Note: the PDK is modified. The flow below ran on ASAP7 with modified .lib files, in which the cells' delays, pin capacitances and power were randomly rescaled. The results are therefore not those of the original ASAP7. The other PDK files (.lef, .gds, wire RC) are unchanged.

### src/rtl/nareg_load_data_pkg.sv
// Shared types for the non-architectural load-data register: funct3 load encodings,
// FSM states and the default datapath width.
package nareg_pkg;

    typedef enum logic [2:0] {
        LB  = 3'd0,
        LH  = 3'd1,
        LW  = 3'd2,
        LD  = 3'd3,
        LBU = 3'd4,
        LHU = 3'd5,
        LWU = 3'd6
    } load_f3_e;

    typedef enum logic [1:0] {
        IDLE  = 2'd0,
        WAIT  = 2'd1,
        VALID = 2'd2
    } nareg_state_e;

    localparam int XLEN_DEFAULT = 32;

endpackage

### src/rtl/nareg_load_data_extend.sv
// Combinational load extractor: selects the addressed byte/half/word of the memory
// word, sign- or zero-extends it, and flags illegal or misaligned accesses.
module load_extend
    import nareg_pkg::*;
#(
    parameter int XLEN = XLEN_DEFAULT,
    localparam int ALEN = $clog2(XLEN / 8)
) (
    input  logic [2:0]      funct3,
    input  logic [ALEN-1:0] off,
    input  logic [XLEN-1:0] read_data,
    output logic [XLEN-1:0] ext,
    output logic            legal
);

    logic [ALEN-1:0] off_h;
    logic [ALEN-1:0] off_w;
    logic [7:0]      b;
    logic [15:0]     h;
    logic [31:0]     w;
    load_f3_e        f3;

    // Half/word lanes use the offset rounded down to their natural alignment.
    assign off_h = off & ~ALEN'(1);
    assign off_w = off & ~ALEN'(3);
    assign b     = read_data[{off,   3'b000} +: 8];
    assign h     = read_data[{off_h, 3'b000} +: 16];
    assign w     = read_data[{off_w, 3'b000} +: 32];
    assign f3    = load_f3_e'(funct3);

    always_comb begin
        ext   = '0;
        legal = 1'b0;
        case (f3)
            LB:  begin legal = 1'b1;                            ext = XLEN'($signed(b)); end
            LH:  begin legal = ~off[0];                         ext = XLEN'($signed(h)); end
            LW:  begin legal = (off[1:0] == 2'b00);             ext = XLEN'($signed(w)); end
            LD:  begin legal = (XLEN == 64) && (off == '0);     ext = read_data;         end
            LBU: begin legal = 1'b1;                            ext = XLEN'(b);          end
            LHU: begin legal = ~off[0];                         ext = XLEN'(h);          end
            LWU: begin legal = (XLEN == 64) && (off[1:0] == 2'b00); ext = XLEN'(w);      end
            default: ;
        endcase
    end

endmodule

### src/rtl/nareg_load_data.sv
// Load-data register tracking one outstanding load (issue, response, ack) with
// misalignment and timeout reporting. Define NAREG_LOAD_BYPASS_EN for 0-cycle Data bypass.
module nareg_load_data
    import nareg_pkg::*;
#(
    parameter int XLEN    = XLEN_DEFAULT,
    parameter int TIMEOUT = 16,
    localparam int ALEN   = $clog2(XLEN / 8)
) (
    input  logic            clk,
    input  logic            rst,
    input  logic            load_req,
    input  logic [2:0]      funct3,
    input  logic [ALEN-1:0] addr_lo,
    input  logic [XLEN-1:0] ReadData,
    input  logic            rvalid,
    input  logic            load_ack,
    output logic            busy,
    output logic [XLEN-1:0] Data,
    output logic            data_valid,
    output logic            misalign_err,
    output logic            timeout_err
);

    localparam int CW = (TIMEOUT > 1) ? $clog2(TIMEOUT) : 1;
    localparam logic [CW-1:0] CNT_LAST = CW'((TIMEOUT > 0) ? TIMEOUT - 1 : 0);

    nareg_state_e    state_reg;
    logic [CW-1:0]   count_reg;
    logic [2:0]      f3_reg;
    logic [ALEN-1:0] off_reg;
    logic [XLEN-1:0] data_reg;
    logic            busy_reg;
    logic            valid_reg;
    logic            misalign_reg;
    logic            timeout_reg;

    logic            in_wait;
    logic            accept;
    logic [2:0]      sel_f3;
    logic [ALEN-1:0] sel_off;
    logic [XLEN-1:0] ext;
    logic            legal;

    assign in_wait = (state_reg == WAIT);
    assign accept  = load_req && ((state_reg == IDLE) || ((state_reg == VALID) && load_ack));

    // One extractor serves both jobs: legality of an incoming request outside WAIT,
    // extraction with the latched request inside WAIT.
    assign sel_f3  = in_wait ? f3_reg  : funct3;
    assign sel_off = in_wait ? off_reg : addr_lo;

    load_extend #(.XLEN(XLEN)) u_extend (
        .funct3    (sel_f3),
        .off       (sel_off),
        .read_data (ReadData),
        .ext       (ext),
        .legal     (legal)
    );

    always_ff @(posedge clk or negedge rst) begin
        if (!rst) begin
            state_reg    <= IDLE;
            count_reg    <= '0;
            f3_reg       <= '0;
            off_reg      <= '0;
            data_reg     <= '0;
            busy_reg     <= 1'b0;
            valid_reg    <= 1'b0;
            misalign_reg <= 1'b0;
            timeout_reg  <= 1'b0;
        end else begin
            misalign_reg <= 1'b0;
            timeout_reg  <= 1'b0;
            case (state_reg)
                IDLE, VALID: begin
                    if (accept) begin
                        valid_reg <= 1'b0;
                        if (legal) begin
                            state_reg <= WAIT;
                            busy_reg  <= 1'b1;
                            f3_reg    <= funct3;
                            off_reg   <= addr_lo;
                            count_reg <= '0;
                        end else begin
                            state_reg    <= IDLE;
                            misalign_reg <= 1'b1;
                        end
                    end else if ((state_reg == VALID) && load_ack) begin
                        state_reg <= IDLE;
                        valid_reg <= 1'b0;
                    end
                end
                WAIT: begin
                    if (rvalid) begin
                        data_reg  <= ext;
                        state_reg <= VALID;
                        valid_reg <= 1'b1;
                        busy_reg  <= 1'b0;
                    end else if ((TIMEOUT != 0) && (count_reg == CNT_LAST)) begin
                        data_reg    <= '0;
                        state_reg   <= IDLE;
                        busy_reg    <= 1'b0;
                        timeout_reg <= 1'b1;
                    end else begin
                        count_reg <= count_reg + 1'b1;
                    end
                end
                default: state_reg <= IDLE;
            endcase
        end
    end

    assign busy         = busy_reg;
    assign misalign_err = misalign_reg;
    assign timeout_err  = timeout_reg;

`ifdef NAREG_LOAD_BYPASS_EN
    assign Data       = (in_wait && rvalid) ? ext : data_reg;
    assign data_valid = valid_reg | (in_wait && rvalid);
`else
    assign Data       = data_reg;
    assign data_valid = valid_reg;
`endif

endmodule

### config.mk
export PLATFORM = asap7
export DESIGN_NAME = nareg_load_data
export DESIGN_NICKNAME = d
export VERILOG_FILES = /design/src/rtl/nareg_load_data_pkg.sv /design/src/rtl/nareg_load_data_extend.sv /design/src/rtl/nareg_load_data.sv
export SDC_FILE = /design/constraint.sdc
export NUM_CORES = 1
export LEC_CHECK = 0
export BUFFER_PORTS_ARGS = -buffer_cell BUFx4_ASAP7_75t_R
export CORE_MARGIN = 1
export CORE_UTILIZATION = 45
export CORNER = WC
export CTS_BUF_LIST = BUFx8_ASAP7_75t_R
export DETAILED_ROUTE_END_ITERATION = 7
export PLACE_DENSITY = 0.69
export SETUP_SLACK_MARGIN = 15.0
export SLEW_MARGIN = 20
export SYNTH_ARGS = -nofsm -noshare
export SYNTH_HDL_FRONTEND = slang
export SYNTH_SLANG_ARGS = --single-unit
export WC_NLDM_LIB_FILES = /design/modified/asap7sc7p5t_AO_RVT_SS_nldm_211120.lib /design/modified/asap7sc7p5t_INVBUF_RVT_SS_nldm_220122.lib /design/modified/asap7sc7p5t_OA_RVT_SS_nldm_211120.lib /design/modified/asap7sc7p5t_SIMPLE_RVT_SS_nldm_211120.lib /design/modified/asap7sc7p5t_SEQ_RVT_SS_nldm_220123.lib
### constraint.sdc
# times in ps, capacitances in fF
create_clock -name clk -period 910 [get_ports clk]
set_input_delay 273 -clock clk [delete_from_list [all_inputs] [get_ports clk]]
set_output_delay 273 -clock clk [all_outputs]
set_load 5 [all_outputs]
### asap7_excerpts/config.mk
# Some lines of asap7/config.mk
# A value set with ?= is a default, which the design's own settings replace.
export DONT_USE_CELLS          = *x1p*_ASAP7* *xp*_ASAP7*
export DONT_USE_CELLS          += SDF* ICG*
export IO_PLACER_H             ?= M4
export IO_PLACER_V             ?= M5
export PLACE_DENSITY ?= 0.60
export MIN_ROUTING_LAYER       ?= M2
export MIN_CLK_ROUTING_LAYER   ?= M4
export MAX_ROUTING_LAYER       ?= M7
### asap7_excerpts/tech.lef
# Some lines of asap7/lef/asap7_tech_1x_201209.lef
LAYER M2
  TYPE ROUTING ;
  DIRECTION HORIZONTAL ;
  WIDTH 0.018 ;
  PITCH 0.045 0.036 ;
END M2
LAYER M3
  TYPE ROUTING ;
  DIRECTION VERTICAL ;
  PITCH 0.036 ;
  WIDTH 0.018 ;
END M3
LAYER M4
  TYPE ROUTING ;
  DIRECTION HORIZONTAL ;
  PITCH 0.048 ;
  WIDTH 0.024 ;
END M4
LAYER M5
  TYPE ROUTING ;
  DIRECTION VERTICAL ;
  PITCH 0.048 ;
  WIDTH 0.024 ;
END M5
LAYER M6
  TYPE ROUTING ;
  DIRECTION HORIZONTAL ;
  PITCH 0.064 ;
  WIDTH 0.032 ;
END M6
LAYER M7
  TYPE ROUTING ;
  DIRECTION VERTICAL ;
  PITCH 0.064 ;
  WIDTH 0.032 ;
  TYPE ROUTING ;
  DIRECTION VERTICAL ;
END M7
# Some lines of asap7/lef/asap7sc7p5t_28_R_1x_220121a.lef
SITE asap7sc7p5t
  CLASS CORE ;
  SIZE 0.054 BY 0.270 ;
END asap7sc7p5t
### asap7_excerpts/setRC.tcl
# Some lines of asap7/setRC.tcl
# kohm/um and fF/um, for estimates until the routed wires are extracted.
set_layer_rc -layer M2 -resistance 4.62311E-02 -capacitance 1.84542E-01
set_layer_rc -layer M3 -resistance 3.63251E-02 -capacitance 1.53955E-01
set_layer_rc -layer M4 -resistance 2.03083E-02 -capacitance 1.89434E-01
set_layer_rc -layer M5 -resistance 1.93005E-02 -capacitance 1.71593E-01
set_layer_rc -layer M6 -resistance 1.18619E-02 -capacitance 1.76146E-01
set_layer_rc -layer M7 -resistance 1.25311E-02 -capacitance 1.47030E-01
set_wire_rc -signal -resistance 3.23151E-02 -capacitance 1.73323E-01
set_wire_rc -clock -resistance 5.13971E-02 -capacitance 1.44549E-01
### asap7_excerpts/modified/cells.lib
/* modified .lib: these are not the original PDK's values */
/* An excerpt, not the whole library; the values are the modified ones that the flow read. Cells:
   for some kinds of gate, the type with the most total area after synthesis of the first run. Some
   cells of the worst setup path after layout of the first run are included. Some of that path's
   arcs have their delay table, with only the index points near the path's slews and loads. Where
   several tables fit an arc's edges, the slowest sets its delay; tables that set no delay on this
   path are left out. Further tables are examples, with their first few index points only. All files
   have the units and conditions of the first. Everything else is left out. */
/* /design/modified/asap7sc7p5t_AO_RVT_SS_nldm_211120.lib (modified) */
library (asap7sc7p5t_AO_RVT_SS_nldm_211120) {
  delay_model : table_lookup;
  capacitive_load_unit (1,ff);
  leakage_power_unit : "1pW";
  time_unit : "1ps";
  voltage_unit : "1V";
  input_threshold_pct_fall : 50;
  input_threshold_pct_rise : 50;
  nom_voltage : 0.63;
  output_threshold_pct_fall : 50;
  output_threshold_pct_rise : 50;
  slew_lower_threshold_pct_fall : 10;
  slew_lower_threshold_pct_rise : 10;
  slew_upper_threshold_pct_fall : 90;
  slew_upper_threshold_pct_rise : 90;
  lu_table_template (delay_template_7x7_x1) {
    variable_1 : input_net_transition;
    variable_2 : total_output_net_capacitance;
  }
  power_lut_template (power_template_7x7_x1) {
    variable_1 : input_transition_time;
    variable_2 : total_output_net_capacitance;
  }
  cell (AO21x1_ASAP7_75t_R) {
    area : 0.08748;
    leakage_power () {
      value : 558.449;
    }
    pin (Y) {
      direction : output;
      function : "(A1 * A2) + (B)";
      internal_power () {
        related_pin : "B";
        when : "(!A1 * !A2)";
        rise_power (power_template_7x7_x1) {
          index_1 ("5, 10");
          index_2 ("0.72, 1.44");
          values ( \
            "0.140365, 0.144969", \
            "0.136299, 0.141081" \
          );
        }
      }
    }
    pin (A1) {
      direction : input;
      capacitance : 0.38588;
    }
    pin (A2) {
      direction : input;
      capacitance : 0.396189;
    }
    pin (B) {
      direction : input;
      capacitance : 0.396856;
    }
  }
  cell (AO221x1_ASAP7_75t_R) {
    area : 0.1458;
    pin (Y) {
      direction : output;
      function : "(A1 * A2) + (B1 * B2) + (C)";
      timing () {
        related_pin : "C";
        timing_sense : positive_unate;
        timing_type : combinational;
        when : "(A1 * !A2 * B1 * !B2)";
        cell_fall (delay_template_7x7_x1) {
          index_1 ("20, 40, 80");
          index_2 ("0.72, 1.44, 2.88");
          values ( \
            "35.0019, 39.0527, 45.6774", \
            "38.2494, 42.2936, 48.9136", \
            "44.0714, 48.2567, 54.9275" \
          );
        }
      }
    }
    pin (A1) {
      direction : input;
      capacitance : 0.327866;
    }
    pin (A2) {
      direction : input;
      capacitance : 0.303501;
    }
    pin (B1) {
      direction : input;
      capacitance : 0.362742;
    }
    pin (B2) {
      direction : input;
      capacitance : 0.338296;
    }
    pin (C) {
      direction : input;
      capacitance : 0.335921;
    }
  }
  cell (AO22x2_ASAP7_75t_R) {
    area : 0.1458;
    pin (Y) {
      direction : output;
      function : "(A1 * A2) + (B1 * B2)";
      timing () {
        related_pin : "A1";
        timing_sense : positive_unate;
        timing_type : combinational;
        when : "(A2 * !B1 * B2)";
        cell_fall (delay_template_7x7_x1) {
          index_1 ("20, 40");
          index_2 ("1.44, 2.88, 5.76");
          values ( \
            "32.0363, 36.0004, 42.4212", \
            "35.7176, 39.6504, 46.093" \
          );
        }
      }
    }
    pin (A1) {
      direction : input;
      capacitance : 0.353125;
    }
    pin (A2) {
      direction : input;
      capacitance : 0.387591;
    }
    pin (B1) {
      direction : input;
      capacitance : 0.378238;
    }
    pin (B2) {
      direction : input;
      capacitance : 0.407633;
    }
  }
}
/* /design/modified/asap7sc7p5t_INVBUF_RVT_SS_nldm_220122.lib (modified) */
library (asap7sc7p5t_INVBUF_RVT_SS_nldm_211120) {
  lu_table_template (delay_template_7x7_x1) {
    variable_1 : input_net_transition;
    variable_2 : total_output_net_capacitance;
  }
  power_lut_template (power_template_7x7_x1) {
    variable_1 : input_transition_time;
    variable_2 : total_output_net_capacitance;
  }
  cell (BUFx2_ASAP7_75t_R) {
    area : 0.0729;
    leakage_power () {
      value : 678.924;
    }
    pin (Y) {
      direction : output;
      function : "A";
      internal_power () {
        related_pin : "A";
        rise_power (power_template_7x7_x1) {
          index_1 ("5, 10");
          index_2 ("1.44, 2.88");
          values ( \
            "0.160213, 0.16751", \
            "0.157998, 0.165051" \
          );
        }
      }
    }
    pin (A) {
      direction : input;
      capacitance : 0.481175;
    }
  }
  cell (BUFx4_ASAP7_75t_R) {
    area : 0.10206;
    pin (Y) {
      direction : output;
      function : "A";
      timing () {
        related_pin : "A";
        timing_sense : positive_unate;
        timing_type : combinational;
        cell_rise (delay_template_7x7_x1) {
          index_1 ("5, 10");
          index_2 ("2.88, 5.76");
          values ( \
            "21.7833, 25.6574", \
            "22.908, 26.8029" \
          );
        }
      }
    }
    pin (A) {
      direction : input;
      capacitance : 0.485816;
    }
  }
  cell (INVx1_ASAP7_75t_R) {
    area : 0.04374;
    leakage_power () {
      value : 289.935;
    }
    pin (Y) {
      direction : output;
      function : "!A";
      timing () {
        related_pin : "A";
        timing_sense : negative_unate;
        timing_type : combinational;
        cell_fall (delay_template_7x7_x1) {
          index_1 ("10, 20");
          index_2 ("0.72, 1.44");
          values ( \
            "8.7335, 11.7233", \
            "11.5895, 15.019" \
          );
        }
      }
    }
    pin (A) {
      direction : input;
      capacitance : 0.572978;
    }
  }
}
/* /design/modified/asap7sc7p5t_OA_RVT_SS_nldm_211120.lib (modified) */
library (asap7sc7p5t_OA_RVT_SS_nldm_211120) {
  lu_table_template (delay_template_7x7_x1) {
    variable_1 : input_net_transition;
    variable_2 : total_output_net_capacitance;
  }
  cell (OA211x2_ASAP7_75t_R) {
    area : 0.11664;
    leakage_power () {
      value : 1526.41;
    }
    pin (Y) {
      direction : output;
      function : "(A1 * B * C) + (A2 * B * C)";
      timing () {
        related_pin : "A1";
        timing_sense : positive_unate;
        timing_type : combinational;
        cell_fall (delay_template_7x7_x1) {
          index_1 ("10, 20");
          index_2 ("2.88, 5.76, 11.52");
          values ( \
            "59.4334, 69.72, 86.8581", \
            "61.8231, 72.0393, 89.2111" \
          );
        }
      }
    }
    pin (A1) {
      direction : input;
      capacitance : 0.461568;
    }
    pin (A2) {
      direction : input;
      capacitance : 0.491031;
    }
    pin (B) {
      direction : input;
      capacitance : 0.372241;
    }
    pin (C) {
      direction : input;
      capacitance : 0.382659;
    }
  }
}
/* /design/modified/asap7sc7p5t_SIMPLE_RVT_SS_nldm_211120.lib (modified) */
library (asap7sc7p5t_SIMPLE_RVT_SS_nldm_211120) {
  lu_table_template (delay_template_7x7_x1) {
    variable_1 : input_net_transition;
    variable_2 : total_output_net_capacitance;
  }
  cell (AND3x1_ASAP7_75t_R) {
    area : 0.08748;
    leakage_power () {
      value : 708.666;
    }
    pin (Y) {
      direction : output;
      function : "(A * B * C)";
      timing () {
        related_pin : "A";
        timing_sense : positive_unate;
        timing_type : combinational;
        cell_rise (delay_template_7x7_x1) {
          index_1 ("5, 10");
          index_2 ("0.72, 1.44, 2.88");
          values ( \
            "20.3887, 24.0977, 30.5323", \
            "21.1583, 24.8454, 31.2984" \
          );
        }
      }
    }
    pin (A) {
      direction : input;
      capacitance : 0.630968;
    }
    pin (B) {
      direction : input;
      capacitance : 0.587803;
    }
    pin (C) {
      direction : input;
      capacitance : 0.586894;
    }
  }
  cell (NAND2x1_ASAP7_75t_R) {
    area : 0.08748;
    leakage_power () {
      value : 632.338;
    }
    pin (Y) {
      direction : output;
      function : "(!A) + (!B)";
      timing () {
        related_pin : "A";
        timing_sense : negative_unate;
        timing_type : combinational;
        cell_rise (delay_template_7x7_x1) {
          index_1 ("5, 10");
          index_2 ("0.72, 1.44, 2.88");
          values ( \
            "11.4731, 15.1111, 22.2337", \
            "12.7333, 16.4025, 23.5548" \
          );
        }
      }
    }
    pin (A) {
      direction : input;
      capacitance : 0.832409;
    }
    pin (B) {
      direction : input;
      capacitance : 0.832;
    }
  }
  cell (NOR2x1_ASAP7_75t_R) {
    area : 0.08748;
    leakage_power () {
      value : 622.164;
    }
    pin (Y) {
      direction : output;
      function : "(!A * !B)";
      timing () {
        related_pin : "A";
        timing_sense : negative_unate;
        timing_type : combinational;
        cell_rise (delay_template_7x7_x1) {
          index_1 ("5, 10, 20");
          index_2 ("0.72, 1.44, 2.88");
          values ( \
            "11.2952, 15.0618, 22.5127", \
            "12.6172, 16.4117, 23.8933", \
            "14.9058, 18.7287, 26.2557" \
          );
        }
      }
    }
    pin (A) {
      direction : input;
      capacitance : 0.752164;
    }
    pin (B) {
      direction : input;
      capacitance : 0.764523;
    }
  }
  cell (OR3x1_ASAP7_75t_R) {
    area : 0.08748;
    leakage_power () {
      value : 636.922;
    }
    pin (Y) {
      direction : output;
      function : "(A) + (B) + (C)";
    }
    pin (A) {
      direction : input;
      capacitance : 0.560163;
    }
    pin (B) {
      direction : input;
      capacitance : 0.521121;
    }
    pin (C) {
      direction : input;
      capacitance : 0.521652;
    }
  }
  cell (OR4x1_ASAP7_75t_R) {
    area : 0.10206;
    pin (Y) {
      direction : output;
      function : "(A) + (B) + (C) + (D)";
      timing () {
        related_pin : "A";
        timing_sense : positive_unate;
        timing_type : combinational;
        cell_fall (delay_template_7x7_x1) {
          index_1 ("10, 20, 40, 80");
          index_2 ("1.44, 2.88, 5.76");
          values ( \
            "58.1213, 68.4215, 85.4605", \
            "59.8472, 70.1556, 87.239", \
            "64.8036, 75.0917, 92.1488", \
            "75.1854, 85.6379, 102.738" \
          );
        }
      }
    }
    pin (A) {
      direction : input;
      capacitance : 0.565068;
    }
    pin (B) {
      direction : input;
      capacitance : 0.520078;
    }
    pin (C) {
      direction : input;
      capacitance : 0.51597;
    }
    pin (D) {
      direction : input;
      capacitance : 0.535445;
    }
  }
  cell (TIEHIx1_ASAP7_75t_R) {
    area : 0.04374;
    leakage_power () {
      value : 0.801249;
    }
    pin (H) {
      direction : output;
      function : "1";
    }
  }
}
/* /design/modified/asap7sc7p5t_SEQ_RVT_SS_nldm_220123.lib (modified) */
library (asap7sc7p5t_SEQ_RVT_SS_nldm_220123) {
  lu_table_template (delay_template_7x7) {
    variable_1 : input_net_transition;
    variable_2 : total_output_net_capacitance;
  }
  power_lut_template (passive_power_template_7x1) {
    variable_1 : input_transition_time;
  }
  cell (DFFASRHQNx1_ASAP7_75t_R) {
    area : 0.37908;
    leakage_power () {
      value : 2322.55;
    }
    pin (QN) {
      direction : output;
      function : "IQN";
      timing () {
        related_pin : "CLK";
        timing_sense : non_unate;
        timing_type : rising_edge;
        cell_rise (delay_template_7x7) {
          index_1 ("5, 10");
          index_2 ("0.72, 1.44, 2.88");
          values ( \
            "44.4925, 49.2897, 57.2444", \
            "45.5793, 50.3852, 58.3375" \
          );
        }
      }
    }
    pin (CLK) {
      direction : input;
      capacitance : 0.420963;
      internal_power () {
        when : "(!D * !RESETN * !SETN * !QN)";
        rise_power (passive_power_template_7x1) {
          index_1 ("5, 10, 20");
          values ( \
            "0.341751, 0.339221, 0.335212" \
          );
        }
      }
    }
    pin (D) {
      direction : input;
      capacitance : 0.511977;
    }
    pin (RESETN) {
      direction : input;
      capacitance : 0.682904;
    }
    pin (SETN) {
      direction : input;
      capacitance : 0.995618;
    }
    ff (IQN,IQNN) {
      clear : "!SETN";
      clocked_on : "CLK";
      next_state : "!D";
      preset : "!RESETN";
    }
  }
}
(results with the modified .lib)
# Word-level counts from Yosys, hierarchy flattened
# Cells that the tools add are included.
# totals
ff_bits	47
inputBits	42
output_inout_bits	36
word_cells	79
# op_classes
addsub	1
n_eq_ne	16
shift	2
n_mux	32
bitwise_logic	1
reduce_logical	18
# ops
op	n
$pmux 32 s5	1
$mux 32	2
$shiftx 32x6->16	1
$shiftx 32x6->8	1
$mux 4	4
$mux 1	14
$mux 2	5
$ne 2x2->1 const B	5
$eq 3x3->1 const B	3
$pmux 4 s2	1
$eq 3x2->1 const B	2
$reduce_and 3->1	2
$reduce_or 2->1	3
$reduce_and 5->1	1
$add 4x1->4 const B	1
$eq 4x4->1 const B	1
$logic_not 2->1	2
$pmux 1 s2	2
$pmux 2 s2	1
$reduce_and 2->1	2
$reduce_and 4->1	1
$reduce_bool 2->1	2
$eq 3x1->1 const B	1
$logic_not 3->1	1
10 further kinds	11

# Depth between registers and ports, before layout
# Gate-level depths: netlist of the first run.
# depth
ltp_word	8
ltp_mapped	10
depth_no_buf	6

# Cells and area by module
# A second synthesis of the first run with hierarchy kept.
# unflattened
hier_cells	388
area_unflattened_um2	50.184
# modules_own_cells
mod	instances	cells_each	area_each_um2
nareg_load_data	1	236	34.190
load_extend	1	152	15.994

# Worst setup path before layout of the first run
# Ideal clock, no wire load.
# synth_path
path_type	input to register
start	in addr_lo[1]
end	reg data_reg[22], in the netlist Data[22]
setup_ps	5.9
arrival_ps	561.8
required_time_ps	904.1
setup_slack_ps	342.4
stages	8
n_path_buf	2
path_cell_list	INVx1 > OA211x2 > OR4x1 > AO22x2 > OA211x2 > BUFx6f > AO221x1 > BUFx3
# synth_between
elab_chain_cells	4
# synth_rtl
item	line	text
from (decl)	nareg_load_data.sv:14	input logic [ALEN-1:0] addr_lo,
$mux 2 (*)	nareg_load_data.sv:51	assign sel_off = in_wait ? off_reg : addr_lo;
$shiftx 32x6->16 / $shiftx 32x6->8 (equally long branches)	nareg_load_data_extend.sv:27, nareg_load_data_extend.sv:26	
$pmux 32 s5 (*)	nareg_load_data_extend.sv:34	case (f3)
$mux 32 (*)	nareg_load_data.sv:95	if (rvalid) begin
to (signal assigned)	nareg_load_data.sv:96	data_reg <= ext;
to (decl)	nareg_load_data.sv:32	logic [XLEN-1:0] data_reg;
# Mark *: on every way between the ends. The rest lies on a longest branch, timed or not.
# A chain may end at the register's enable or synchronous reset.

# Final worst setup path of the first run
# layout_path
start	in addr_lo[1]
end	reg data_reg[26], in the netlist Data[26]
# Same word-level chain as after synthesis.

# Use of the excerpt's cells after synthesis of the first run
# synth_cell_usage
cell	n	area_um2
DFFASRHQNx1	47	17.817
AO21x1	36	3.149
AO221x1	20	2.916
BUFx2	38	2.770
AND3x1	27	2.362
INVx1	51	2.231
OA211x2	10	1.166
OR3x1	9	0.787
OR4x1	5	0.510
NAND2x1	3	0.262
NOR2x1	3	0.262
AO22x2	1	0.146
TIEHIx1	1	0.044
other types (17)	75	9.040
total	326	43.463

# Slew, load and delay along the final worst setup path of the first run
# Extracted parasitics: loads include the wires, and delays are computed at the effective capacitance, not at the whole load.
# layout_path_start
path_type	input to register
port_arrival_ps	273.0
# layout_arcs
cell	arc	edges	input_wire_delay_ps	input_transition_ps	load_cap_fF	cell_delay_ps
BUFx4	A to Y	rise to rise	0.0	0.1	2.43	20.0
INVx1	A to Y	rise to fall	0.2	12.5	1.41	12.4
OA211x2	B to Y	fall to fall	0.1	15.5	0.68	56.0
OR4x1	A to Y	fall to fall	0.1	21.6	1.72	62.2
AO22x2	A1 to Y	fall to fall	0.1	33.9	1.64	35.1
OA211x2	A1 to Y	fall to fall	0.1	14.0	8.79	78.8
AO221x1	C to Y	fall to fall	0.9	67.5	0.79	42.6
# layout_capture
arrival_ps	581.7
required_time_ps	946.6
setup_slack_ps	364.9

(results with the modified .lib)
==> results of run 1 <==
==> final cells by class <==
| cell class | instances | area (µm²) |
|---|---|---|
| Timing Repair Buffer | 77 | 7.859 |
| Fill cell | 536 | 42.53 |
| Tie cell | 47 | 2.056 |
| Sequential cell | 47 | 17.82 |
| Clock buffer | 6 | 1.050 |
| Clock inverter | 2 | 0.1312 |
| Tap cell | 72 | 2.100 |
| Multi-Input combinational cell | 175 | 19.13 |
| Inverter | 52 | 2.333 |
==> metal layers <==
metal,vias up,GRT usage [%],share of wire (%)
M7,-,0,0
M6,0,0,0
M5,0,3.012,4.5
M2,1881,21.12,36
M1,1269,-,-
M3,256,17.03,48
M4,48,2.123,11
==> logic make-up (layout without fill, tap and decap cells) <==
family,Yosys count,count (layout),share of synthesized area [%]
simple gates,66,66,13.72
flops,47,47,40.99
other cells,1,47,0.1006
buf+inv,103,137,14.89
compound gates,109,109,30.29
==> synth_stat cells <==
master,n,share of area [%]
AND2x2,9,1.8
AOI22x1,1,0.34
AO222x2,12,4.8
BUFx6f,1,0.34
INVx1,51,5.1
TIEHIx1,1,0.10
AO32x1,9,2.4
INVx5,1,0.23
OR3x1,9,1.8
AO22x2,1,0.34
OR4x1,5,1.2
NOR2x1,3,0.60
BUFx12f,1,0.60
BUFx3,11,2.2
OA211x2,10,2.7
AOI21x1,1,0.27
AO22x1,2,0.60
NAND2x1,3,0.60
OR2x2,2,0.40
AND3x1,27,5.4
OAI22x1,1,0.34
AND4x1,8,1.9
AOI221x1,2,0.94
OAI21x1,4,1.1
DFFASRHQNx1,47,41
AO221x1,20,6.7
AO21x1,36,7.2
AOI211x1,1,0.40
BUFx2,38,6.4
OA21x2,9,2.1
==> power by group through the flow <==
stage | Sequential, mW | Clock [mW] | Combinational, mW
floorplan | 0.123 | 0 | 0.185
CTS | 0.127 | 0.0371 | 0.198
global route | 0.128 | 0.0389 | 0.205
finish | 0.127 | 0.0366 | 0.198
global placement | 0.128 | 0 | 0.197
detailed placement | 0.128 | 0 | 0.198
==> layout by cell type (no fill, tap or decap), types with 2 or more instances in the layout <==
cell and instances:
BUFx4 77, INVx1 51, DFFASRHQNx1 47, TIEHIx1 47, AO21x1 36, AND3x1 27, AO221x1 20, AO222x2 12
OA211x2 10, OR3x1 9, AND2x2 9, OA21x2 9, AO32x1 9, AND4x1 8, BUFx8 6, OR4x1 5
OAI21x1 4, NOR2x1 3, NAND2x1 3, AO22x1 2, OR2x2 2, AOI221x1 2
==> how the worst max path moves through the flow <==
stage	from	end	slack (ps)	cells after the start
floorplan	addr_lo[1]	Data[22]$_DFFE_PN0P_	342	8
global placement	addr_lo[1]	Data[17]$_DFFE_PN0P_	328	7
detailed placement	addr_lo[1]	Data[17]$_DFFE_PN0P_	322	7
CTS	addr_lo[1]	Data[26]$_DFFE_PN0P_	366	7
global route	addr_lo[1]	Data[17]$_DFFE_PN0P_	356	7
finish	addr_lo[1]	Data[26]$_DFFE_PN0P_	365	7
==> flow_metrics.py, run 1 <==
metrics = {
    "layout": {
        "layout-drive-gt1-share_pct": 31.77,
        "antenna_cells": 0,
        "area_delta_synth_final_pct": 20.73,
        "stdcell_count": 478,
        "final_util_pct": 55.23,
        "stdcell_area_um2": 52.47,
        "largest_reg_flops": 32,
        "nets": 447,
    },
    "flow_run": {
        "cap_violations": 0,
    },
    "global_routing": {
        "grt_pass1_wl_mm": 1.573,
        "grt.overflow.total": 0,
        "grt_usage_pct": 8.806,
        "grt_pass1_vias": 3151,
        "grt_max_degree": 48,
    },
    "yosys": {
        "synth-seq-cells": 47,
        "synth_area_um2": 43.46,
        "yosys_warnings": 1,
        "seq_area_frac_synth_pct": 40.99,
        "synth.avg_cell_area_um2": 0.1333,
        "synth_cell_types": 30,
        "syn-instance-count": 326,
    },
    "placement": {
        "place_area_um2": 51.29,
        "pre_cts_slack_ps": 322.3,
        "io_buffers": 77,
        "dp.cells": 470,
        "hpwl_um": 749.7,
        "gp_congestion": 0.5297,
    },
    "cts": {
        "cts_hold_buf": 0,
        "postCtsSetupRepairBufs": 0,
        "cts-root-buf": "BUFx8",
        "cts_buffer_depth": 2,
        "post_cts_resized": 0,
        "clk_pin_slew_ps": 17,
        "htreeDepth": 2,
        "insertion_delay_ps": 44,
        "numCtsBuffers": 5,
        "cts_tree": "done",
        "cts.sinks": 47,
    },
    "sta": {
        "worstMarginPinSlew_ps": 185.6,
        "rsz0062_at_grt": "no",
        "period_share_pct": 59.91,
        "max_freq_ghz": 1.834,
        "slew_viol_final": 0,
        "slew_headroom_pct": 41.99,
        "setup_viol": 0,
        "timing.hold.ws_ps": 53.43,
        "hold_viol": 0,
        "tns_ps": 0,
        "min_period_ps": 545.1,
        "fin_skew_ps": 2.771,
        "setup_slack_ps": 364.9,
    },
    "route": {
        "wl_m4_um": 109,
        "wl_per_cell_um": 2.067,
        "route.m3.wl_um": 474,
        "wl_m2_um": 360,
        "drt_iter0_drc": 128,
        "drt_wl_total_um": 988,
        "drc": 0,
        "num_vias": 3454,
        "vias_per_cell": 7.226,
        "ant_nets": 0,
        "drtPass1Iterations": 4,
    },
    "power": {
        "clkPwrFrac_pct": 10.1,
        "p_seq_share_pct": 35.1,
        "leakagePower_nw": 240.2,
        "p_switching_mw": 0.1108,
        "comb_power_share_pct": 54.8,
        "total_power_mw": 0.3614,
        "power_density_nw_per_um2": 6888,
        "p_int_mw": 0.2504,
        "vdd.ir_drop.worst_v": 0.002010,
        "p_sw_share_pct": 30.65,
    },
    "setup_path": {
        "worst_path_max_delay_cell": "OA211x2",
        "required_ps": 947,
        "path_cells": "BUFx4, INVx1, OA211x2, OR4x1, AO22x2, OA211x2, AO221x1",
        "critPathMostFrequentCell": "OA211x2",
        "reg2reg_depth": 6,
        "worst_path_largest_cell_delay_ps": 79,
        "r2r_slack_ps": 438,
        "cp-start-kind": "primary input",
        "cp_top_family": "compound AO/OA/AOI/OAI gates",
        "critPathMaxFanout": 17,
        "r2r_end": "Data[10]$_DFFE_PN0P_",
        "cp_data_arrival_time_ps": 582,
        "reg2reg_from": "state_reg[0]$_DFFE_PN0P_",
        "crit_type": "primary input to flip-flop",
        "cp-end-kind": "flip-flop",
        "path_buf_inv": 2,
    },
    "hold_path": {
        "min-delay-path-class": "flip-flop to flip-flop",
        "hold_end": "f3_reg[2]$_DFFE_PN0P_",
        "hold_path.startpoint": "f3_reg[2]$_DFFE_PN0P_",
        "whs_path_depth": 1,
    },
    "floorplanning": {
        "dieWidth_um": 11.83,
        "core_um2": 95.00,
        "start_util_pct": 45.75,
        "die_area_um2": 139.9,
        "die_h_um": 11.83,
        "rows": 36,
        "pin_count": 78,
    },
    "run_status": {
        "status": "finished, final reports clean",
    },
}
Power figures use the tool's default switching activity.
==> run 2, diff against run 1 <==
==> constraint.sdc (replaced) <==
# times in ps, capacitances in fF
create_clock -name clk -period 560 [get_ports clk]
set_input_delay 168 -clock clk [delete_from_list [all_inputs] [get_ports clk]]
set_output_delay 168 -clock clk [all_outputs]
set_load 5 [all_outputs]
(results with the modified .lib)
==> run 2 against run 1 <==
Sequential share of layout area shrank 0.22 points; hold slack gained 0.99 ps; sequential cell count is the same; setup slack lost 250 ps; largest cell class unchanged; non-clock buffer count grew 4; register-to-register slack lost 280 ps; clock power grew 65%; critical path type unchanged; via count grew 0.81%; count of clock-buffer cells in the layout is the same.
==> flow_metrics.py, run 2 (synthesized netlist as in run 1, its figures left out) <==
metrics = {
    "placement": {
        "hpwl_um": 767.9,
        "io_buffers": 77,
        "gp_congestion": 0.5359,
        "dp.cells": 474,
        "pre_cts_slack_ps": 76.27,
    },
    "layout": {
        "largest_reg_flops": 32,
        "stdcell_count": 482,
        "layout_commonest_cell": "BUFx4",
        "layout-drive-gt1-share_pct": 32.44,
        "layout_common_cells": "77 x BUFx4, 51 x INVx1, 47 x DFFASRHQNx1, 47 x TIEHIx1, 36 x AO21x1",
        "nets": 451,
        "antenna_cells": 0,
        "area_delta_synth_final_pct": 21.54,
        "fillerInstances": 534,
    },
    "cts": {
        "cts_hold_buf": 0,
        "cts-root-buf": "BUFx8",
        "insertion_delay_ps": 44,
        "cts_tree": "done",
        "clk_pin_slew_ps": 16,
        "post_cts_resized": 0,
        "cts_buffer_depth": 2,
        "numCtsBuffers": 5,
        "htreeDepth": 2,
        "postCtsSetupRepairBufs": 0,
        "cts.sinks": 47,
    },
    "setup_path": {
        "critPathMaxFanout": 17,
        "cp-end-kind": "flip-flop",
        "cp-start-kind": "primary input",
        "cp_data_arrival_time_ps": 480,
        "required_ps": 597,
        "r2r_slack_ps": 155,
        "crit_type": "primary input to flip-flop",
        "reg2reg_depth": 6,
    },
    "floorplanning": {
        "core_um2": 95.00,
        "start_util_pct": 45.75,
        "pin_count": 78,
        "rows": 36,
        "die_area_um2": 139.9,
        "dieWidth_um": 11.83,
        "die_h_um": 11.83,
    },
    "sta": {
        "worstMarginPinSlew_ps": 150.0,
        "rsz0062_at_grt": "no",
        "setup_slack_ps": 117.4,
        "period_share_pct": 79.04,
        "max_freq_ghz": 2.259,
        "hold_viol": 0,
        "fin_skew_ps": 2.864,
        "min_period_ps": 442.6,
        "setup_viol": 0,
        "slew_viol_final": 0,
        "tns_ps": 0,
        "slew_headroom_pct": 53.14,
    },
    "route": {
        "num_vias": 3482,
        "drtPass1Iterations": 6,
        "drc": 0,
        "ant_nets": 0,
        "vias_per_cell": 7.224,
        "wl_per_cell_um": 2.100,
        "drt_wl_total_mm": 1.012,
        "drt_iter0_drc": 153,
    },
    "power": {
        "total_power_mw": 0.5918,
        "leakagePower_nw": 242.8,
        "vdd.ir_drop.worst_v": 0.002999,
        "power_density_nw_per_um2": 11200,
    },
    "run_status": {
        "status": "finished, final reports clean",
    },
    "global_routing": {
        "grt_max_degree": 48,
        "grt_pass1_vias": 3212,
        "grt.overflow.total": 0,
        "grt_pass1_wl_mm": 1.599,
        "grt_usage_pct": 8.979,
    },
    "hold_path": {
        "min-delay-path-class": "flip-flop to flip-flop",
        "whs_path_depth": 1,
    },
    "flow_run": {
        "cap_violations": 0,
    },
}
run 2: cell count changes in the layout (fill, tap and decap cells not counted):
cell	change
BUFx3	+4
run 2: path summary, 6_finish.rpt:
path	to	from
worst max-delay path	Data[24]$_DFFE_PN0P_	addr_lo[1]
worst min-delay path	f3_reg[2]$_DFFE_PN0P_	f3_reg[2]$_DFFE_PN0P_
worst max register to register	Data[9]$_DFFE_PN0P_	state_reg[0]$_DFFE_PN0P_
worst min register to register	f3_reg[2]$_DFFE_PN0P_	f3_reg[2]$_DFFE_PN0P_
max in group asynchronous	off_reg[0]$_DFFE_PN0P_	rst
min in group asynchronous	Data[29]$_DFFE_PN0P_	rst
run 2: metrics by stage:
stage / instance area, µm² / util [%] / hold slack (ps)
CTS: 52.82 / 55.60 / 53.66
floorplan: 45.48 / - / 49.14
global route: 52.82 / 55.60 / 57.46
detailed placement: 51.64 / 54.36 / 52.37
global placement: 51.64 / 54.36 / 52.55
finish: 52.82 / 55.60 / 54.41
run 2: final cells by class:
type	count	area, µm²	area share, %
flip-flops and latches	47	17.82	33.73
inverters	52	2.333	4.416
clock buffers	6	1.050	1.987
multi-input cells	175	19.13	36.21
repair buffers	81	8.209	15.54
well taps	72	2.100	3.975
clock inverters	2	0.1312	0.2484
tie cells	47	2.056	3.892
run 2: where the power goes:
group / switching [mW] / internal, mW
logic: 0.143 / 0.189
registers: 0.0140 / 0.185
clock network: 0.0251 / 0.0353
total: 0.182 / 0.409
run 2: worst max-delay path: stages:
cell and delay, ps:
BUFx4 20, INVx1 13, OA211x2 56, OR4x1 63, AO22x2 35, OA211x2 79, AO221x1 43
run 2: routing by layer:
| metal | track usage, % | vias up | wire (µm) |
|---|---|---|---|
| M1 | - | 1277 | - |
| M2 | 21.03 | 1876 | 364 |
| M3 | 17.85 | 280 | 494 |
| M4 | 2.123 | 49 | 107 |
| M5 | 3.012 | 0 | 45 |
| M6 | 0 | 0 | 0 |
| M7 | 0 | - | 0 |
==> run 3, diff against run 2 <==
--- a/config.mk
+++ b/config.mk
@@ -5,13 +5,14 @@
 export SDC_FILE = /design/constraint.sdc
 export NUM_CORES = 1
 export LEC_CHECK = 0
+export ABC_AREA = 1
 export BUFFER_PORTS_ARGS = -buffer_cell BUFx4_ASAP7_75t_R
 export CORE_MARGIN = 1
 export CORE_UTILIZATION = 45
 export CORNER = WC
 export CTS_BUF_LIST = BUFx8_ASAP7_75t_R
 export DETAILED_ROUTE_END_ITERATION = 7
-export PLACE_DENSITY = 0.69
+export PLACE_DENSITY = 0.71
 export SETUP_SLACK_MARGIN = 15.0
 export SLEW_MARGIN = 20
 export SYNTH_ARGS = -nofsm -noshare
==> constraint.sdc (replaced) <==
# times in ps, capacitances in fF
create_clock -name clk -period 401 [get_ports clk]
set_input_delay 120.3 -clock clk [delete_from_list [all_inputs] [get_ports clk]]
set_output_delay 120.3 -clock clk [all_outputs]
set_load 5 [all_outputs]
(results with the modified .lib)
==> run 3 against run 2 <==
Clock power grew 25%; highest routed layer unchanged; synthesized cell count grew 36%; first-iteration DRC count shrank 69%; setup slack lost 68 ps; wire length shrank 0.40%; global-route usage shrank 1.1 points; synthesized area grew 21%; sequential share of layout area shrank 5.7 points; hold slack lost 7.4 ps; design area grew 20%; power grew 61%.
==> flow_metrics.py, run 3 <==
metrics = {
    "setup_path": {
        "cp_data_arrival_time_ps": 391,
        "r2r_end": "Data[26]$_DFFE_PN0P_",
        "crit_type": "flip-flop to flip-flop",
        "required_ps": 440,
        "reg2reg_depth": 9,
        "reg2reg_from": "state_reg[0]$_DFFE_PN0P_",
        "critPathMaxFanout": 17,
        "r2r_slack_ps": 49,
        "cp-end-kind": "flip-flop",
        "cp-start-kind": "flip-flop",
    },
    "cts": {
        "cts.sinks": 47,
        "post_cts_resized": 0,
        "clk_pin_slew_ps": 16,
        "postCtsSetupRepairBufs": 0,
        "cts_hold_buf": 0,
        "cts-root-buf": "BUFx8",
        "numCtsBuffers": 5,
        "cts_buffer_depth": 2,
        "htreeDepth": 2,
        "insertion_delay_ps": 44,
        "cts_tree": "done",
    },
    "layout": {
        "final_util_pct": 56.17,
        "layout_common_cells": "96 x NAND2x1, 86 x INVx1, 77 x BUFx4",
        "area_delta_synth_final_pct": 21.08,
        "nets": 593,
        "largest_reg_flops": 32,
        "layout-drive-gt1-share_pct": 25.59,
        "layout_commonest_cell": "NAND2x1",
        "antenna_cells": 0,
    },
    "floorplanning": {
        "dieWidth_um": 12.80,
        "die_h_um": 12.80,
        "pin_count": 78,
        "core_um2": 113.2,
        "die_area_um2": 163.8,
        "start_util_pct": 46.39,
        "rows": 39,
    },
    "sta": {
        "setup_viol": 0,
        "timing.hold.ws_ps": 47.02,
        "fin_skew_ps": 2.907,
        "rsz0062_at_grt": "no",
        "max_freq_ghz": 2.843,
        "period_share_pct": 87.73,
        "worstMarginPinSlew_ps": 161.8,
        "min_period_ps": 351.8,
        "slew_viol_final": 0,
        "slew_headroom_pct": 49.42,
        "hold_viol": 0,
        "tns_ps": 0,
    },
    "yosys": {
        "yosys_warnings": 1,
        "synth_area_um2": 52.49,
        "synthFlopType": "DFFASRHQNx1",
        "synth_cell_types": 27,
        "synth-seq-cells": 47,
        "yosysTopAreaCell": "DFFASRHQNx1",
        "yosysTopAreaCellShare_pct": 33.94,
        "synth.avg_cell_area_um2": 0.1188,
        "async_flop_share_pct": 100.0,
        "synth_area_leaders": "DFFASRHQNx1 34%, NAND2x1 16%, AOI21x1 14%",
        "syn-instance-count": 442,
        "yosys-top-cells-count": "96 x NAND2x1, 85 x INVx1, 64 x AOI21x1",
        "seq_area_frac_synth_pct": 33.94,
        "synth_most_common_cell": "NAND2x1",
    },
    "hold_path": {
        "whs_path_depth": 1,
        "hold_path.startpoint": "count_reg[2]$_DFFE_PN0P_",
        "hold_end": "count_reg[2]$_DFFE_PN0P_",
        "min-delay-path-class": "flip-flop to flip-flop",
    },
    "power": {
        "leakagePower_nw": 284.6,
        "p_sw_share_pct": 35.99,
        "vdd.ir_drop.worst_v": 0.006575,
        "p_switching_mw": 0.3437,
        "comb_power_share_pct": 60.9,
        "clkPwrFrac_pct": 7.9,
        "p_int_mw": 0.6110,
        "p_seq_share_pct": 31.2,
        "power_density_nw_per_um2": 15030,
    },
    "global_routing": {
        "grt_usage_pct": 7.832,
        "grt.overflow.total": 0,
        "grt_max_degree": 48,
        "grt_pass1_wl_mm": 1.670,
        "grt_pass1_vias": 3498,
    },
    "route": {
        "drtPass1Iterations": 3,
        "drc": 0,
        "num_vias": 3725,
        "wl_per_cell_um": 1.603,
        "ant_nets": 0,
        "vias_per_cell": 5.922,
        "drt_wl_total_mm": 1.008,
        "drt_iter0_drc": 48,
    },
    "run_status": {
        "status": "finished, final reports clean",
    },
    "placement": {
        "gp_congestion": 0.5317,
        "hpwl_um": 812.5,
        "io_buffers": 77,
    },
    "flow_run": {
        "cap_violations": 0,
    },
}
[run 3: worst max path at each step]
stage,start,cells after the start,end
floorplan,addr_lo[1],11,Data[22]$_DFFE_PN0P_
global placement,funct3[1],11,Data[19]$_DFFE_PN0P_
detailed placement,funct3[1],11,Data[26]$_DFFE_PN0P_
CTS,state_reg[0]$_DFFE_PN0P_,9,Data[26]$_DFFE_PN0P_
global route,state_reg[0]$_DFFE_PN0P_,9,Data[28]$_DFFE_PN0P_
finish,state_reg[0]$_DFFE_PN0P_,9,Data[26]$_DFFE_PN0P_
[run 3: cell families (layout without fill, tap and decap cells)]
kind of cell           after synthesis  count (layout)  synth area share (%)
other                                1              47               0.08333
and+or+nand+nor                    163             163                 29.81
DFF                                 47              47                 33.94
buffers and inverters              129             192                 14.06
AOI/OAI and AO/OA                  102             102                 22.11
[run 3: final cells by class]
class | count | area, µm²
clock buffer | 5 | 0.8748
clock inverter | 2 | 0.1166
fill | 679 | 49.60
inverter | 101 | 4.695
multi-input combinational | 265 | 27.25
sequential | 47 | 17.82
tap | 78 | 2.274
tie | 47 | 2.056
timing repair buffer | 84 | 8.471
[run 3: critical path, stage by stage (launching register included)]
cell and delay [ps]:
DFFASRHQNx1 73, NOR2x2 46, AOI21x1 38, AND2x4 33, NAND2x1 15, NOR2x1 15, AOI21x1 70, AOI21x1 26
INVx2 17, NAND2x2 9
[run 3: through the flow]
stage                     setup slack (ps)  instances  power (mW)  instance area (µm²)
final                                49.20        629      0.9549                63.55
after global routing                 27.41        629      0.9897                63.55
after CTS                            49.34        629      0.9611                63.55
after detailed placement             17.51        622      0.8855                62.56
after global placement               24.07        622      0.8808                62.56
after floorplan                      66.17        488      0.7999                54.50
[run 3: power groups by stage]
stage / combinational (mW) / clock (mW) / sequential [mW]
global route: 0.609 / 0.0806 / 0.300
finish: 0.582 / 0.0755 / 0.298
floorplan: 0.500 / 0 / 0.300
global placement: 0.580 / 0 / 0.300
CTS: 0.586 / 0.0772 / 0.298
detailed placement: 0.585 / 0 / 0.301
[run 3: per-layer routing]
metal / wire [µm] / vias up / GRT usage (%)
M5: 34 / 0 / 2.132
M7: 0 / - / 0
M1: - / 1497 / -
M2: 385 / 1999 / 18.80
M6: 0 / 0 / 0
M4: 106 / 42 / 2.259
M3: 482 / 187 / 15.15
